File: config.mk
export PLATFORM = asap7
export DESIGN_NAME = shift_seq_unit_flat
export DESIGN_NICKNAME = d
export VERILOG_FILES = /design/src/rtl/shift_seq_unit_pkg.sv /design/src/rtl/shift_seq_unit_if.sv /design/src/rtl/shift_step_1bit.sv /design/src/rtl/shift_seq_unit.sv /design/src/flat_wrapper.sv
export SDC_FILE = /design/constraint.sdc
export NUM_CORES = 1
export LEC_CHECK = 0
export ABC_AREA = 1
export BUFFER_PORTS_ARGS = -buffer_cell BUFx2_ASAP7_75t_R
export CORE_MARGIN = 1
export CORE_UTILIZATION = 55
export CORNER = TC
export CTS_CLUSTER_SIZE = 20
export DETAILED_ROUTE_END_ITERATION = 16
export HOLD_SLACK_MARGIN = 6.0
export PLACE_DENSITY = 0.88
export REMOVE_ABC_BUFFERS = 1
export SETUP_SLACK_MARGIN = 15.0
export SLEW_MARGIN = 30
export SYNTH_ARGS = -nofsm -noshare
export SYNTH_HDL_FRONTEND = slang
export SYNTH_SLANG_ARGS = --single-unit
File: constraint.sdc
# times in ps, capacitances in fF
create_clock -name CLK -period 310 [get_ports CLK]
set_input_delay 62 -clock CLK [delete_from_list [all_inputs] [get_ports CLK]]
set_output_delay 62 -clock CLK [all_outputs]
set_load 5 [all_outputs]
File: src/rtl/shift_seq_unit_pkg.sv
// Shared constants for the sequential shifter and the instruction decoder.
// Latency: n/a (types, limits and a step-count helper only).
// Backpressure: n/a.
package shift_seq_unit_pkg;

   // Shift-type field encoding (Sh)
   typedef enum logic [1:0] {
      SH_LSL = 2'b00,
      SH_LSR = 2'b01,
      SH_ASR = 2'b10,
      SH_ROR = 2'b11
   } sh_t;

   // Sequencer states
   typedef enum logic [1:0] {
      ST_IDLE  = 2'd0,
      ST_SHIFT = 2'd1,
      ST_DONE  = 2'd2
   } state_t;

   // Beyond these step counts the logical/arithmetic results stop changing
   localparam int SAT_LOGICAL = 33;
   localparam int SAT_ARITH   = 32;

   // Number of 1-bit steps needed for a register-specified amount
   function automatic logic [5:0] step_count(input sh_t sh, input logic [7:0] n);
      logic [5:0] k;
      case (sh)
         SH_LSL, SH_LSR: k = (n > 8'(SAT_LOGICAL)) ? 6'(SAT_LOGICAL) : n[5:0];
         SH_ASR:         k = (n > 8'(SAT_ARITH))   ? 6'(SAT_ARITH)   : n[5:0];
         default:        k = {1'b0, n[4:0]};
      endcase
      return k;
   endfunction

endpackage

File: src/rtl/shift_seq_unit_if.sv
// Request/result bundle of the sequential shifter.
// Latency: n/a (wiring only).
// Backpressure: none; requests presented outside IDLE are dropped by the slave.
interface shift_seq_unit_if;
   logic        Start;
   logic [1:0]  Sh;
   logic [7:0]  ShAmt8;
   logic [31:0] ShIn;
   logic        CarryIn;
   logic [31:0] ShOut;
   logic        CarryOut;
   logic        Busy;
   logic        Done;

   modport master (
      output Start, Sh, ShAmt8, ShIn, CarryIn,
      input  ShOut, CarryOut, Busy, Done
   );

   modport slave (
      input  Start, Sh, ShAmt8, ShIn, CarryIn,
      output ShOut, CarryOut, Busy, Done
   );
endinterface

File: src/rtl/shift_step_1bit.sv
// One-position shift/rotate of a 32-bit value with the carry it produces.
// Latency: combinational.
// Backpressure: none.
module shift_step_1bit
   import shift_seq_unit_pkg::*;
(
   input  sh_t         sh,
   input  logic [31:0] val_in,
   output logic [31:0] val_out,
   output logic        carry
);

   // Select the single-bit move and the bit that falls out of it
   always_comb begin
      val_out = val_in;
      carry   = 1'b0;
      case (sh)
         SH_LSL: begin val_out = {val_in[30:0], 1'b0};      carry = val_in[31]; end
         SH_LSR: begin val_out = {1'b0, val_in[31:1]};      carry = val_in[0];  end
         SH_ASR: begin val_out = {val_in[31], val_in[31:1]}; carry = val_in[0];  end
         SH_ROR: begin val_out = {val_in[0], val_in[31:1]};  carry = val_in[0];  end
         default: begin val_out = val_in; carry = 1'b0; end
      endcase
   end

endmodule

File: src/rtl/shift_seq_unit.sv
// Sequential shifter: one bit per clock, saturating the step count at 32/33.
// Latency: k+1 clocks from the accepting edge to Done (k = step count, max 33).
// Backpressure: Start is taken only in IDLE; pulses while Busy are dropped.
module shift_seq_unit
   import shift_seq_unit_pkg::*;
(
   input  logic              CLK,
   input  logic              RESET,
   shift_seq_unit_if.slave   bus
);

   state_t      state;
   state_t      state_nxt;
   logic [5:0]  cnt;
   logic [31:0] val;
   logic        carry;
   sh_t         sh_q;
   logic [31:0] step_val;
   logic        step_carry;
   logic [5:0]  k_req;

   assign k_req = step_count(sh_t'(bus.Sh), bus.ShAmt8);

   shift_step_1bit u_step (
      .sh      (sh_q),
      .val_in  (val),
      .val_out (step_val),
      .carry   (step_carry)
   );

   // Next-state: zero-step requests skip straight to DONE
   always_comb begin
      state_nxt = state;
      case (state)
         ST_IDLE:  if (bus.Start) state_nxt = (k_req == 6'd0) ? ST_DONE : ST_SHIFT;
         ST_SHIFT: if (cnt == 6'd1) state_nxt = ST_DONE;
         ST_DONE:  state_nxt = ST_IDLE;
         default:  state_nxt = ST_IDLE;
      endcase
   end

   // State register
   always_ff @(posedge CLK) begin
      if (RESET) state <= ST_IDLE;
      else       state <= state_nxt;
   end

   // Operand capture on acceptance, then one step per SHIFT cycle
   always_ff @(posedge CLK) begin
      if (RESET) begin
         cnt   <= 6'd0;
         val   <= 32'd0;
         carry <= 1'b0;
         sh_q  <= SH_LSL;
      end else begin
         case (state)
            ST_IDLE: if (bus.Start) begin
               sh_q <= sh_t'(bus.Sh);
               val  <= bus.ShIn;
               cnt  <= k_req;
               // Only matters when no step runs: n=0 keeps C, a ROR by a
               // non-zero multiple of 32 reports bit 31.
               carry <= (bus.ShAmt8 == 8'd0) ? bus.CarryIn : bus.ShIn[31];
            end
            ST_SHIFT: begin
               val   <= step_val;
               carry <= step_carry;
               cnt   <= cnt - 6'd1;
            end
            default: ;
         endcase
      end
   end

   assign bus.ShOut    = val;
   assign bus.CarryOut = carry;
   assign bus.Busy     = (state != ST_IDLE);
   assign bus.Done     = (state == ST_DONE);

endmodule

File: src/flat_wrapper.sv
// flat-port wrapper written by rule: the top's interface ports become plain ports
module shift_seq_unit_flat import shift_seq_unit_pkg::*;
  (CLK, RESET, bus_Start, bus_Sh, bus_ShAmt8, bus_ShIn, bus_CarryIn, bus_ShOut, bus_CarryOut, bus_Busy, bus_Done);
  shift_seq_unit_if bus_i ();
  input  logic CLK;
  input  logic RESET;
  input wire logic [$bits(bus_i.Start)-1:0] bus_Start;
  input wire logic [$bits(bus_i.Sh)-1:0] bus_Sh;
  input wire logic [$bits(bus_i.ShAmt8)-1:0] bus_ShAmt8;
  input wire logic [$bits(bus_i.ShIn)-1:0] bus_ShIn;
  input wire logic [$bits(bus_i.CarryIn)-1:0] bus_CarryIn;
  output wire logic [$bits(bus_i.ShOut)-1:0] bus_ShOut;
  output wire logic [$bits(bus_i.CarryOut)-1:0] bus_CarryOut;
  output wire logic [$bits(bus_i.Busy)-1:0] bus_Busy;
  output wire logic [$bits(bus_i.Done)-1:0] bus_Done;
  assign bus_i.Start = bus_Start;
  assign bus_i.Sh = bus_Sh;
  assign bus_i.ShAmt8 = bus_ShAmt8;
  assign bus_i.ShIn = bus_ShIn;
  assign bus_i.CarryIn = bus_CarryIn;
  assign bus_ShOut = bus_i.ShOut;
  assign bus_CarryOut = bus_i.CarryOut;
  assign bus_Busy = bus_i.Busy;
  assign bus_Done = bus_i.Done;
  shift_seq_unit u_core (.CLK(CLK), .RESET(RESET), .bus(bus_i));
endmodule
; ---- Word-level counts from Yosys, hierarchy flattened
; Cells that the tools add are included.
[totals]
reg_bits = 43
inputBits = 46
output_inout_bits = 35
elab_cells = 49
[op_classes]
add_sub_neg = 1
magnitude_cmp = 2
eq_ne = 11
mux = 16
reduce_logical = 13
[op_table]
columns = operator, count
row1 = one-hot mux 32 bit (4 select lines), 1
row2 = one-hot mux 32 bit (2 select lines), 1
row3 = 2-to-1 mux 32 bit, 1
row4 = one-hot mux 6 bit (2 select lines), 2
row5 = 2-to-1 mux 6 bit, 3
row6 = "> comparator 8 x 6 -> 1 bit, second input constant", 2
row7 = "equality test 2 bit, second input constant", 4
row8 = zero test 8 bit, 1
row9 = "equality test 2 x 1 -> 1 bit, second input constant", 3
row10 = "equality test 6 x 1 -> 1 bit, second input constant", 1
row11 = zero test 2 bit, 3
row12 = zero test 6 bit, 1
row13 = 2-to-1 mux 2 bit, 3
row14 = AND reduction 2 bit, 3
row15 = "subtractor 6 x 1 -> 6 bit, second input constant", 1
row16 = "!= test 2 bit, second input constant", 2
row17 = one-hot mux 1 bit (2 select lines), 2
row18 = one-hot mux 2 bit (2 select lines), 1
row19 = nonzero test 2 bit, 2
row20 = AND reduction 3 bit, 1
row21 = OR reduction 3 bit, 1
row22 = 2-to-1 mux 1 bit, 2
row23 = "!= test 2 x 1 -> 1 bit, second input constant", 1
row24 = OR reduction 2 bit, 1

; ---- Logic depth before layout (Yosys ltp)
; Gate-level depths: netlist of the first run.
[depth]
word_depth = 7
mapped_depth = 9

; ---- Modules after synthesis
; Synthesis of the first run repeated with hierarchy kept, for this count alone.
[unflattened]
hier_cells = 436
hier_area_um2 = 46.802
[by_module_without_submodules]
columns = module, instances, cells_each, area_per_inst_um2, seq_area_each_um2
row1 = shift_seq_unit, 1, 330, 37.675, 12.539
row2 = shift_step_1bit, 1, 106, 9.127, 0.000

; ---- Least setup slack after synthesis of the first run
; Ideal clock, no wire load.
[synth_timing]
path_type = reg-to-reg
from = reg u_core.state[1]
to = reg u_core.val[10] (netlist: u_core.bus.ShOut[10])
setup_ps = 17.4
arrival_time_ps = 223.4
t_required_ps = 292.6
path_slack_ps = 69.1
path_stages_with_launch = 9
path_buffers = 2
synth_period_minus_slack_ps = 240.9
path_cell_list = DFFHQNx1 -> INVx2 -> NOR2x2 -> INVx4 -> BUFx12f -> BUFx12f -> AO21x1 -> AOI21x1 -> OA21x2
[synth_via]
elab_chain_cells = 3
elab_cells_between_ends = 6
cone_classes = eq/ne: 2 / mux: 1 / reduce/logical: 3
[synth_rtl]
columns = element, line_no
row1 = start: declaration, shift_seq_unit.sv:12  ; state_t state;
row2 = start signal: assignment, shift_seq_unit.sv:45  ; else state <= state_nxt;
row3 = equality test 2 x 1 -> 1 bit / zero test 2 bit (equally long branches), shift_seq_unit.sv:56  ; case (state)
row4 = nonzero test 2 bit (no line) / != test 2 bit (equally long branches), --
row5 = AND reduction 2 bit (no line), --
row6 = end signal: assignment, shift_seq_unit.sv:59  ; val <= bus.ShIn;
row7 = end signal: assignment, shift_seq_unit.sv:66  ; val <= step_val;
row8 = end: declaration, shift_seq_unit.sv:15  ; logic [31:0] val;
; Parallel ways exist; a longest one is shown, timed or not.
; A chain may end at the register's enable or synchronous reset.

; ---- Worst setup path in the final report of the first run
[layout_timing]
from = reg u_core.state[0]
to = out bus_Done
[layout_via]
elab_chain_cells = 1
[layout_rtl]
columns = element, line_no
row1 = equality test 2 bit, shift_seq_unit.sv:78  ; assign bus.Done = (state == ST_DONE);
row2 = end: declaration, flat_wrapper.sv:15  ; output wire logic [$bits(bus_i.Done)-1:0] bus_Done;
; Every way passes these cells.

==> impl_results.md, run 1 <==
- Max Cap Violations: 0
- Non-Filler Instances: ~520
- Mapped cell area: 42.7 um^2
- Critical Path Source Type: flip-flop
- Clk pwr share: 16.3%
- Sw Pwr: between 0.0002 and 0.00025 W
- Ports: 81
- Die Area: 117 um^2
- Via count: 3523
- Syn Inst Count: 379
- Routing usage on M4: approximately 3.5%
- Post-CTS sizing: 0
- Area grow syn2layout: 16.2%
- Clk Latency, worst-skew pair: 55 ps
- Gr ovfl total: 0
- LEAKAGE: 40.7 nW
- Most used routing layer: M2
- Setup Buffers After CTS: 0
- Routability Congestion: around 0.53
- Hold WC Path Type: input port to flip-flop
- FF+latch count, synth: 43
- Vias in the first global route: roughly 3400
- Clk slew on worst S/H paths: 40 ps
- Pwr Density: 11000 nW/um^2
- Core area: roughly 76 um^2
- Layout Nets: a little under 500
- Fill cell count: 444
- CTS tree: built
- GR Util M2: 21.6%
- Sequential Power Share: 39.6%
- Area contributors post-synth: DFFHQNx1 (29%), OA21x2 (18%), AO21x1 (15%), AOI21x1 (12%), INVx1 (5.6%)
- Routed vias/inst: 6.83
- Clk sink count: 43
- Int Power: about 0.00033 W
- DRC: 0
- Pins Over Slew Limit: 0
- Hold_buf cts: 0
- Pre-Repair DR Iteration Count: 3
- # setup viols final: 0
- Initial DRC Count: 91
- Die height: ~11 um
- Buffers on Ports: 80
- CP peak stage delay: 76 ps
- First-pass GRT wire length: 1500 um
- Num CTS Buffers: 5
- Final WL: 906 um
- Largest delay contributor family on the critical path: buffers and inverters
- Largest net degree at the start of global routing: 40
- Req. time, crit path: 248 ps
- Max clock buf depth: 2
- Yosys cell types: 24
- Seq/Total Area, Yosys: 29.4%
- Worst-Margin Slew: ~110 ps
- Max Freq: 3510 MHz
- Overall routing resource usage: 9.85%
- RSZ-0062 raised after global routing: no
- Final Power: 0.000547 W
- Relative slew slack: 66.0%
- Synth Area per Inst: 0.113 um^2
- Initial Util: between 50 and 60%
- Crit-path max FO: 7
- ANT cells: 0
- Buf+Inv Stages, Crit Path: 3
- Final Hold Fails: 0
- Status: finished clean
- Dpl cells: 508
- Clk root buf: BUFx2
- CP Class: flip-flop to output pin
- DIE WIDTH: 10.8 um
- ANT nets after route: 0
- Most common flop cell mapped by yosys: DFFHQNx1
- Routed len/inst: between 1.5 and 2 um
- Combinational power share: roughly 44%
- Number of placement rows: 32
- Fraction of registers with async set/reset: 0%
- Share of cells above drive strength 1: 41.2%
- Slowest stage cell, crit path: DFFHQNx1
- Critical-path cell list: BUFx3, INVx2, NOR2x1, BUFx2
- Area leader, netlist: DFFHQNx1
- DP HPWL: 686 um
- Top-area cell type share of the netlist area: roughly 29%
- H-Tree Depth: 2
- Fin Setup TNS: 0 ps
- Tmin final: 285 ps
- Worst path arrival time: 223 ps
- Worst VDD drop: 0.00314 V
- List of most frequent post-synthesis cells: OA21x2 (74), AO21x1 (73), INVx1 (55)
- Post-route clock period utilization: 92.0%
- Final Skew: 5.91 ps
- Top-count cell post-synth: OA21x2
- Synth warn: 1
- Switching share of power: 38.8%
- CP Capture Type: output pin
- M3 usage: 20.2%
-- kinds of logic after synthesis --
logic type | count (synthesis) | synth area share [%]
flip-flops | 43 | 29.4
buffers and inverters | 84 | 12.1
AO/OA/AOI/OAI | 200 | 47.2
AND/OR/NAND/NOR | 52 | 11.3
-- path summary, 6_finish.rpt --
kind | startpoint | endpoint | slack [ps] | depth (start not counted)
min reg2reg | u_core.sh_q[1]$_SDFFE_PP0P_ | u_core.sh_q[1]$_SDFFE_PP0P_ | 65 | 1
min | bus_ShIn[31] | u_core.bus.CarryOut$_SDFFE_PP0P_ | 25 | 3
max | u_core.state[0]$_SDFFE_PP0P_ | bus_Done | 25 | 4
max reg2reg | u_core.state[0]$_SDFFE_PP0P_ | u_core.bus.ShOut[31]$_SDFFE_PP0P_ | 44 | 8
-- power groups by stage --
stage	Clock [W]	Sequential, W	Combinational [W]
after global routing	0.0000933	0.000218	0.000251
after global placement	0	0.000224	0.000237
final	0.0000894	0.000217	0.000241
after detailed placement	0	0.000224	0.000240
after floorplan	0	0.000224	0.000182
after CTS	0.0000889	0.000217	0.000241
-- stage by stage --
step	setup WS, ps	utilization [%]	instance area, um^2	hold slack, ps
after floorplan	-93.4	-	40.2	56.7
after global placement	54.6	64.7	48.9	62.7
after detailed placement	48.5	64.7	48.9	64.8
after CTS	24.8	65.6	49.6	25.7
after global routing	17.2	65.6	49.6	23.8
final	24.9	65.6	49.6	25.3
-- cell usage in the layout, fill, tap and decap left out, drive strengths merged --
master	n
AO21	74
AND3	6
OA211	2
NOR2	19
OR3	2
OAI21	4
OAI22	1
NOR3	2
OA21	74
DFFHQN	43
INV	59
BUF	98
NAND3	1
NAND2	15
AND2	6
AOI21	45
AND4	1
-- worst register-to-register path, stage by stage, from the launching register on --
cell,delay (ps)
DFFHQNx1,76
BUFx3,37
INVx2,16
NOR2x1,20
INVx1,29
NAND2x1,17
OA21x2,29
AOI21x1,12
OA21x2,23
-- per-layer routing --
metal | vias to the layer above | share of wire (%) | routed length (um)
M1 | 1412 | - | -
M7 | - | 0 | 0
M2 | 1807 | 36 | 323
M5 | 0 | 3.2 | 29
M4 | 38 | 13 | 120
M6 | 0 | 0 | 0
M3 | 266 | 48 | 432
-- registers in the layout (all words and copies together), names as in the netlist --
name and count:
u_core.bus.CarryOut 1, u_core.bus.ShOut 32, u_core.cnt 6, u_core.sh_q 2, u_core.state 2
-- cell type report --
class	count	area (um^2)	share of cell area [%]
Tap cell	64	1.87	3.76
Inverter	59	2.67	5.38
Sequential cell	43	12.5	25.3
Clock buffer	8	0.714	1.44
Multi-Input combinational cell	252	25.0	50.4
Timing Repair Buffer	90	6.82	13.8
(Power assumes the default switching activity.)
==> inputs of run 2 (changes only) <==
--- a/config.mk
+++ b/config.mk
@@ -6,14 +6,14 @@
 export NUM_CORES = 1
 export LEC_CHECK = 0
 export ABC_AREA = 1
-export BUFFER_PORTS_ARGS = -buffer_cell BUFx2_ASAP7_75t_R
 export CORE_MARGIN = 1
-export CORE_UTILIZATION = 55
+export CORE_UTILIZATION = 57
 export CORNER = TC
 export CTS_CLUSTER_SIZE = 20
 export DETAILED_ROUTE_END_ITERATION = 16
+export DONT_BUFFER_PORTS = 1
 export HOLD_SLACK_MARGIN = 6.0
-export PLACE_DENSITY = 0.88
+export PLACE_DENSITY = 0.81
 export REMOVE_ABC_BUFFERS = 1
 export SETUP_SLACK_MARGIN = 15.0
 export SLEW_MARGIN = 30
==> impl_results.md, run 2 (synthesis results as in run 1) <==
- Share of cells above drive strength 1: 29.1% (-12 points)
- Worst-Margin Slew: 139 ps (+30.4 ps)
- Flop-to-flop setup slack: 42 ps (-2 ps)
- Core area: 71.9 um^2 (-4.9%)
- Crit path from: u_core.state[0]$_SDFFE_PP0P_
- LEAKAGE: 34.3 nW (-16%)
- Die height: 10.7 um (-1.4%)
- Max reg flops: 32 (unchanged)
- Routed vias/inst: 7.24 (+6.0%)
- Max Freq: 3610 MHz (+3.0%)
- Ports: 81 (unchanged)
- Most common library cell in the layout ignoring fill and taps: OA21x2
- Pins Over Slew Limit: 0 (unchanged)
- Worst VDD drop: 0.00273 V (-13%)
- Initial DRC Count: 43 (-53%)
- Vias in the first global route: 2962 (-14%)
- Clk sink count: 43 (unchanged)
- Tmin final: 277 ps (-8.29 ps)
- Dpl cells: 425 (-16%)
- ANT cells: 0 (unchanged)
- Buffers on Ports: 0 (-100%)
- ANT nets after route: 0 (unchanged)
- Final Cell Area: 43.6 um^2 (-12%)
- Most frequent cells in the layout: OA21x2 (74), AO21x1 (73), INVx1 (55), AOI21x1 (45), DFFHQNx1 (42)
- Overall routing resource usage: 9.46% (-0.39 points)
- Area grow syn2layout: 2.22%
- RR Startpoint: u_core.state[0]$_SDFFE_PP0P_
- Pre-CTS setup slack: 48.3 ps (-0.221 ps)
- Clk slew on worst S/H paths: 37 ps (-3 ps)
- Fin worst setup slack: 33.2 ps (+8.29 ps)
- Relative slew slack: 56.5% (-9.5 points)
- Max Cap Violations: 0 (unchanged)
- Slowest stage cell, crit path: DFFHQNx2
- Final Hold Fails: 0 (unchanged)
- Crit-path max FO: 32 (+25)
- Req. time, crit path: 248 ps (about the same)
- Clk root buf: BUFx2
- CTS tree: built
- Hold WC Path Type: input port to flip-flop
- Largest net degree at the start of global routing: 40 (unchanged)
- Util after Layout: 60.7% (-4.9 points)
- Routability Congestion: 0.550 (+4.5%)
- DRC: 0 (unchanged)
- R2r worst-path depth: 5 (-3)
- CP Capture Type: output pin
- Routed len/inst: 1.98 um (+13%)
- FF-to-FF End: u_core.bus.ShOut[23]$_SDFFE_PP0P_
- DP HPWL: 616 um (-10%)
- Final Skew: 5.08 ps (-0.832 ps)
- Critical-path cell list: BUFx5, NAND2x1, BUFx3
- Status: finished clean
- Post-DP Area: 42.8 um^2 (-12%)
- Worst setup path end: bus_Busy
- Worst path depth: 3 (-1)
- Worst path arrival time: 215 ps (-8 ps)
- Initial Util: 59.4% (+2.9 points)
- RSZ-0062 raised after global routing: no
- Num CTS Buffers: 5 (unchanged)
- First-pass GRT wire length: 1380 um (-7.7%)
- Pre-Repair DR Iteration Count: 2 (-1)
- Post-route clock period utilization: 89.3% (-2.7 points)
- CP peak stage delay: 67 ps (-9 ps)
- Buf+Inv Stages, Crit Path: 2 (-1)
- Via count: 3155 (-10%)
- H-Tree Depth: 2 (unchanged)
- Pwr Density: 11500 nW/um^2 (+3.9%)
- Gr ovfl total: 0 (unchanged)
- Final WL: 863 um (-4.7%)
- Layout Nets: 420 (-15%)
- CP Class: flip-flop to output pin
- # setup viols final: 0 (unchanged)
- Clk Latency, worst-skew pair: 55 ps (about the same)
- Largest delay contributor family on the critical path: flip-flops
- DIE WIDTH: 10.7 um (-1.4%)
- Non-Filler Instances: 436 (-16%)
- Die Area: 114 um^2 (-2.9%)
- Number of placement rows: 31 (-3.1%)
- Critical Path Source Type: flip-flop
- Max clock buf depth: 2 (unchanged)
## run 2: changes by cell type in the layout (fill, tap and decap cells not counted)
cell / previous run / this run
BUFx2: 87 / 9
BUFx6f: 2 / 0
BUFx10: 1 / 0
BUFx3: 8 / 9
BUFx5: 0 / 1
DFFHQNx1: 43 / 42
DFFHQNx2: 0 / 1
INVx3: 0 / 1
## run 2: report_power, final
part | switching (W) | internal, W | total [W] | leakage (nW)
Sequential | 0.0000218 | 0.000194 | 0.000216 | 9.81
Combinational | 0.000127 | 0.0000831 | 0.000210 | 24.0
Clock | 0.0000531 | 0.0000211 | 0.0000742 | 0.486
## run 2: worst min-delay path by stage
stage	start	end	slack (ps)	cells after the start
after CTS	RESET	u_core.cnt[4]$_SDFFE_PP0P_	7	2
after detailed placement	RESET	u_core.state[0]$_SDFFE_PP0P_	58	1
after global routing	RESET	u_core.sh_q[1]$_SDFFE_PP0P_	6	2
final	RESET	u_core.cnt[3]$_SDFFE_PP0P_	7	2
after floorplan	RESET	u_core.cnt[5]$_SDFFE_PP0P_	57	1
after global placement	RESET	u_core.state[0]$_SDFFE_PP0P_	58	1
## run 2: layout make-up
type	count	area, um^2
Fill cell	402	28.2
Multi-Input combinational cell	252	25.0
Sequential cell	43	12.6
Inverter	59	2.67
Tap cell	62	1.81
Timing Repair Buffer	13	1.12
Clock buffer	6	0.437
Clock inverter	1	0.0729
## run 2: metrics by stage
step / TNS, ps / total power, W / hold slack [ps]
floorplan: -2655 / 0.000407 / 56.7
global placement: 0 / 0.000429 / 58.0
detailed placement: 0 / 0.000431 / 57.9
CTS: 0 / 0.000501 / 6.94
global route: 0 / 0.000515 / 6.14
finish: 0 / 0.000500 / 7.38
## run 2: repair_timing
item	4_1_cts	5_1_grt
setup endpoints to repair	1	0
hold buffers	3	0
hold endpoints to repair	4	0
resized for setup	3	0
setup buffers	1	0
## run 2: layer usage
metal | up-vias | routed length (um) | global-route usage, %
M7 | - | 0 | 0
M6 | 0 | 0 | 0
M5 | 0 | 48 | 3.56
M4 | 42 | 118 | 3.86
M3 | 197 | 382 | 18.1
M2 | 1659 | 314 | 20.8
M1 | 1257 | - | -
## run 2: worst register-to-register path, stage by stage (launching register included)
cell and delay (ps):
DFFHQNx2 67, BUFx3 28, AO21x2 29, INVx2 57, OA21x2 54, OA21x2 22
==> inputs of run 3 (changes only) <==
--- a/config.mk
+++ b/config.mk
@@ -19,4 +19,6 @@
 export SLEW_MARGIN = 30
 export SYNTH_ARGS = -nofsm -noshare
 export SYNTH_HDL_FRONTEND = slang
+export SYNTH_HIERARCHICAL = 1
+export SYNTH_MINIMUM_KEEP_SIZE = 0
 export SYNTH_SLANG_ARGS = --single-unit
==> constraint.sdc (replaced) <==
# times in ps, capacitances in fF
create_clock -name CLK -period 262 [get_ports CLK]
set_input_delay 52.4 -clock CLK [delete_from_list [all_inputs] [get_ports CLK]]
set_output_delay 52.4 -clock CLK [all_outputs]
set_load 5 [all_outputs]
==> impl_results.md, run 3 <==
- Final Cell Area: 51.8 um^2 (+19%)
- Area contributors post-synth: DFFHQNx1 (27%), OA21x2 (17%), OAI21x1 (10%), INVx1 (7.9%), NAND2x1 (7.9%)
- Min-delay src: bus_ShIn[31]
- Status: finished clean
- Most frequent cells in the layout: INVx1 (85), OA21x2 (79), OAI21x1 (42), DFFHQNx1 (42)
- Register area: 12.6 um^2 (unchanged)
- Max Freq: 3870 MHz
- ANT nets after route: 0 (unchanged)
- RR Startpoint: u_core/state[1]$_SDFFE_PP0P_
- Gr ovfl total: 0 (unchanged)
- Area grow syn2layout: 10.6%
- H-Tree Depth: 2 (unchanged)
- Fraction of registers with async set/reset: 0% (unchanged)
- Overall routing resource usage: 9.55% (+0.090 points)
- Critical-path cell list: BUFx3, INVx3, AO21x2, INVx4, OA21x2, OA21x2
- DP HPWL: 676 um (+9.7%)
- Mapped cell area: 46.8 um^2 (+9.6%)
- Pins Over Slew Limit: 0 (unchanged)
- Largest net degree at the start of global routing: 42 (+5.0%)
- Die height: 11.1 um (+3.8%)
- List of most frequent post-synthesis cells: INVx1 (85), OA21x2 (79), DFFHQNx1 (43)
- R2r worst-path depth: 6 (+1)
- Vias in the first global route: 3367 (+14%)
- Worst path arrival time: 302 ps (+87 ps)
- Clk root buf: BUFx2
- CP dominant cell by count: OA21x2
- Worst VDD drop: 0.00451 V (+65%)
- FF+latch count, synth: 43 (unchanged)
- Final Hold Fails: 0 (unchanged)
- Fill cell count: 448 (+11%)
- Routability Congestion: 0.543 (-1.2%)
- Post-synthesis simple-gate area fraction: 19.9% (+8.5 points)
- Crit-path max FO: 38 (+19%)
- Hold WC Path Type: input port to flip-flop
- Layout Nets: 513 (+22%)
- Synth warn: 34 (+33)
- M3 WL post-DR: 466 um (+22%)
- Post-DP Area: 48.8 um^2 (+14%)
- Initial DRC Count: 73 (+70%)
- Tmin final: 259 ps
- Buffers on Ports: 0 (unchanged)
- Slowest stage cell, crit path: DFFHQNx1
- Area leader, netlist: DFFHQNx1
- FF-to-FF End: u_core/bus.ShOut[6]$_SDFFE_PP0P_
- Clk sink count: 43 (unchanged)
- Post-route clock period utilization: 98.7%
- Synth Area per Inst: 0.107 um^2 (-4.7%)
- Via count: 3655 (+16%)
- Area of the multi-input gates: 27.4 um^2 (+9.5%)
- Routed len/inst: 1.82 um (-8.1%)
- Compound-gate portion of the synthesized area: 37.6% (-9.5 points)
- Die Area: 122 um^2 (+7.8%)
- Initial Util: 58.2% (-1.2 points)
- Max Cap Violations: 0 (unchanged)
- Fin Setup TNS: 0 ps (unchanged)
- Top-area cell type share of the netlist area: 26.8% (-2.6 points)
- Yosys cell types: 25 (+4.2%)
- Most common flop cell mapped by yosys: DFFHQNx1
- M2 wire length: 356 um (+13%)
- Final Power: 0.000706 W (+41%)
- Final WL: 971 um (+13%)
- WL M4: 97 um (-18%)
- Max reg flops: 32 (unchanged)
- Top-count cell post-synth: INVx1
- Max clock buf depth: 2 (unchanged)
- RSZ-0062 raised after global routing: yes
- Most common library cell in the layout ignoring fill and taps: INVx1
- Req. time, crit path: 305 ps (+57 ps)
- Critical Path Source Type: flip-flop
- Worst-Margin Slew: 98.6 ps (-40.5 ps)
- Hold Path Sink: u_core/bus.CarryOut$_SDFFE_PP0P_
- Pre-Repair DR Iteration Count: 3 (+1)
- CP Class: flip-flop to flip-flop
- Xor and xnor area share after synthesis: 0.685% (+0.69 points)
- First-pass GRT wire length: 1540 um (+11%)
- Adder-Cell Fraction of Synth Area: 0% (unchanged)
- Relative slew slack: 69.2% (+13 points)
- Final Skew: 5.66 ps (+0.588 ps)
- Num CTS Buffers: 5 (unchanged)
- # setup viols final: 0 (unchanged)
- Number of placement rows: 33 (+6.5%)
- Clk Latency, worst-skew pair: 56 ps (about the same)
- CP Capture Type: flip-flop
- CP peak stage delay: 68 ps (about the same)
- Ports: 81 (unchanged)
- CTS tree: built
- ANT cells: 0 (unchanged)
- Share of cells above drive strength 1: 33.1% (+4.0 points)
- Flop-to-flop setup slack: 3 ps (-39 ps)
- DIE WIDTH: 11.1 um (+3.8%)
- Routed vias/inst: 6.84 (-5.4%)
- LEAKAGE: 45.6 nW (+33%)
- Largest family of logic cells by synthesized area: compound AO/OA/AOI/OAI gates
- Pwr Density: 13600 nW/um^2 (+19%)
- Core area: 80.4 um^2 (+12%)
- Clk slew on worst S/H paths: 41 ps (+4 ps)
- Syn Inst Count: 436 (+15%)
- DRC: 0 (unchanged)
- Seq/Total Area, Yosys: 26.8% (-2.6 points)
- Hold depth: 4 (+2)
-- run 3: cell count changes in the layout (fill, tap and decap cells not counted), sizes merged, moves of 27 or more --
cell   delta
BUF      +41
OAI21    +38
AOI21    -36
AO21     -33
INV      +30
AND3     +27
NAND2    +27
-- run 3: cell families (layout without fill, tap and decap cells) --
| kind of cell | Yosys count | in the layout |
|---|---|---|
| AOI/OAI and AO/OA | 171 | 171 |
| xor gates and xnor gates | 2 | 2 |
| buffers and inverters | 118 | 150 |
| DFF | 43 | 43 |
| and+or+nand+nor | 102 | 102 |
-- run 3: how the worst max path moves through the flow --
| stage | from | endpoint | slack [ps] | cells past startpoint |
|---|---|---|---|---|
| after floorplan | u_core/state[1]$_SDFFE_PP0P_ | u_core/bus.CarryOut$_SDFFE_PP0P_ | -118 | 6 |
| after global placement | u_core/state[0]$_SDFFE_PP0P_ | u_core/bus.CarryOut$_SDFFE_PP0P_ | 21 | 5 |
| after detailed placement | u_core/state[0]$_SDFFE_PP0P_ | u_core/bus.CarryOut$_SDFFE_PP0P_ | 19 | 5 |
| after CTS | u_core/state[1]$_SDFFE_PP0P_ | u_core/bus.CarryOut$_SDFFE_PP0P_ | 12 | 7 |
| after global routing | u_core/state[0]$_SDFFE_PP0P_ | bus_Done | 9 | 4 |
| final | u_core/state[1]$_SDFFE_PP0P_ | u_core/bus.ShOut[6]$_SDFFE_PP0P_ | 3 | 6 |
-- run 3: through the flow --
stage          setup slack, ps  cells  hold WS, ps  utilization, %
2_1_floorplan             -118    407         47.1               -
3_5_place_dp              18.9    505         48.4            60.8
3_3_place_gp              20.9    505         48.3            60.8
5_1_grt                   8.51    534         8.04            64.4
4_1_cts                   12.3    530        -20.1            63.7
6_report                  3.31    534         8.94            64.4
-- run 3: area by class of cell --
cell class | count | area share (%)
multi-input combinational | 275 | 52.8
clock buffer | 7 | 1.32
clock inverter | 1 | 0.141
timing repair buffer | 53 | 10.0
sequential | 43 | 24.2
tap | 66 | 3.72
inverter | 89 | 7.72
-- run 3: worst max-delay path: cells and delay by family (launching register included) --
| kind | cells | cell delay (ps) |
|---|---|---|
| buffers and inverters | 3 | 62 |
| flip-flops | 1 | 68 |
| AO/OA/AOI/OAI | 3 | 95 |
-- run 3: timing repair --
item | in CTS | in global routing
cloned | 1 | 0
resized for setup | 7 | 6
hold endpoints to repair | 8 | 2
setup endpoints to repair | 2 | 41
hold buffers | 9 | 2
setup buffers | 7 | 2
-- run 3: power by group --
part           internal, W  total (W)  switching, W
clock            0.0000440   0.000110     0.0000658
combinational     0.000147   0.000354      0.000207
sequential        0.000232   0.000242     0.0000104
-- run 3: routing by layer --
metal	vias to the layer above	GRT usage (%)	share of wire, %
M1	1467	-	-
M2	1930	20.4	37
M3	215	19.5	48
M4	43	3.09	10
M5	0	3.55	5.3
M6	0	0	0
M7	-	0	0
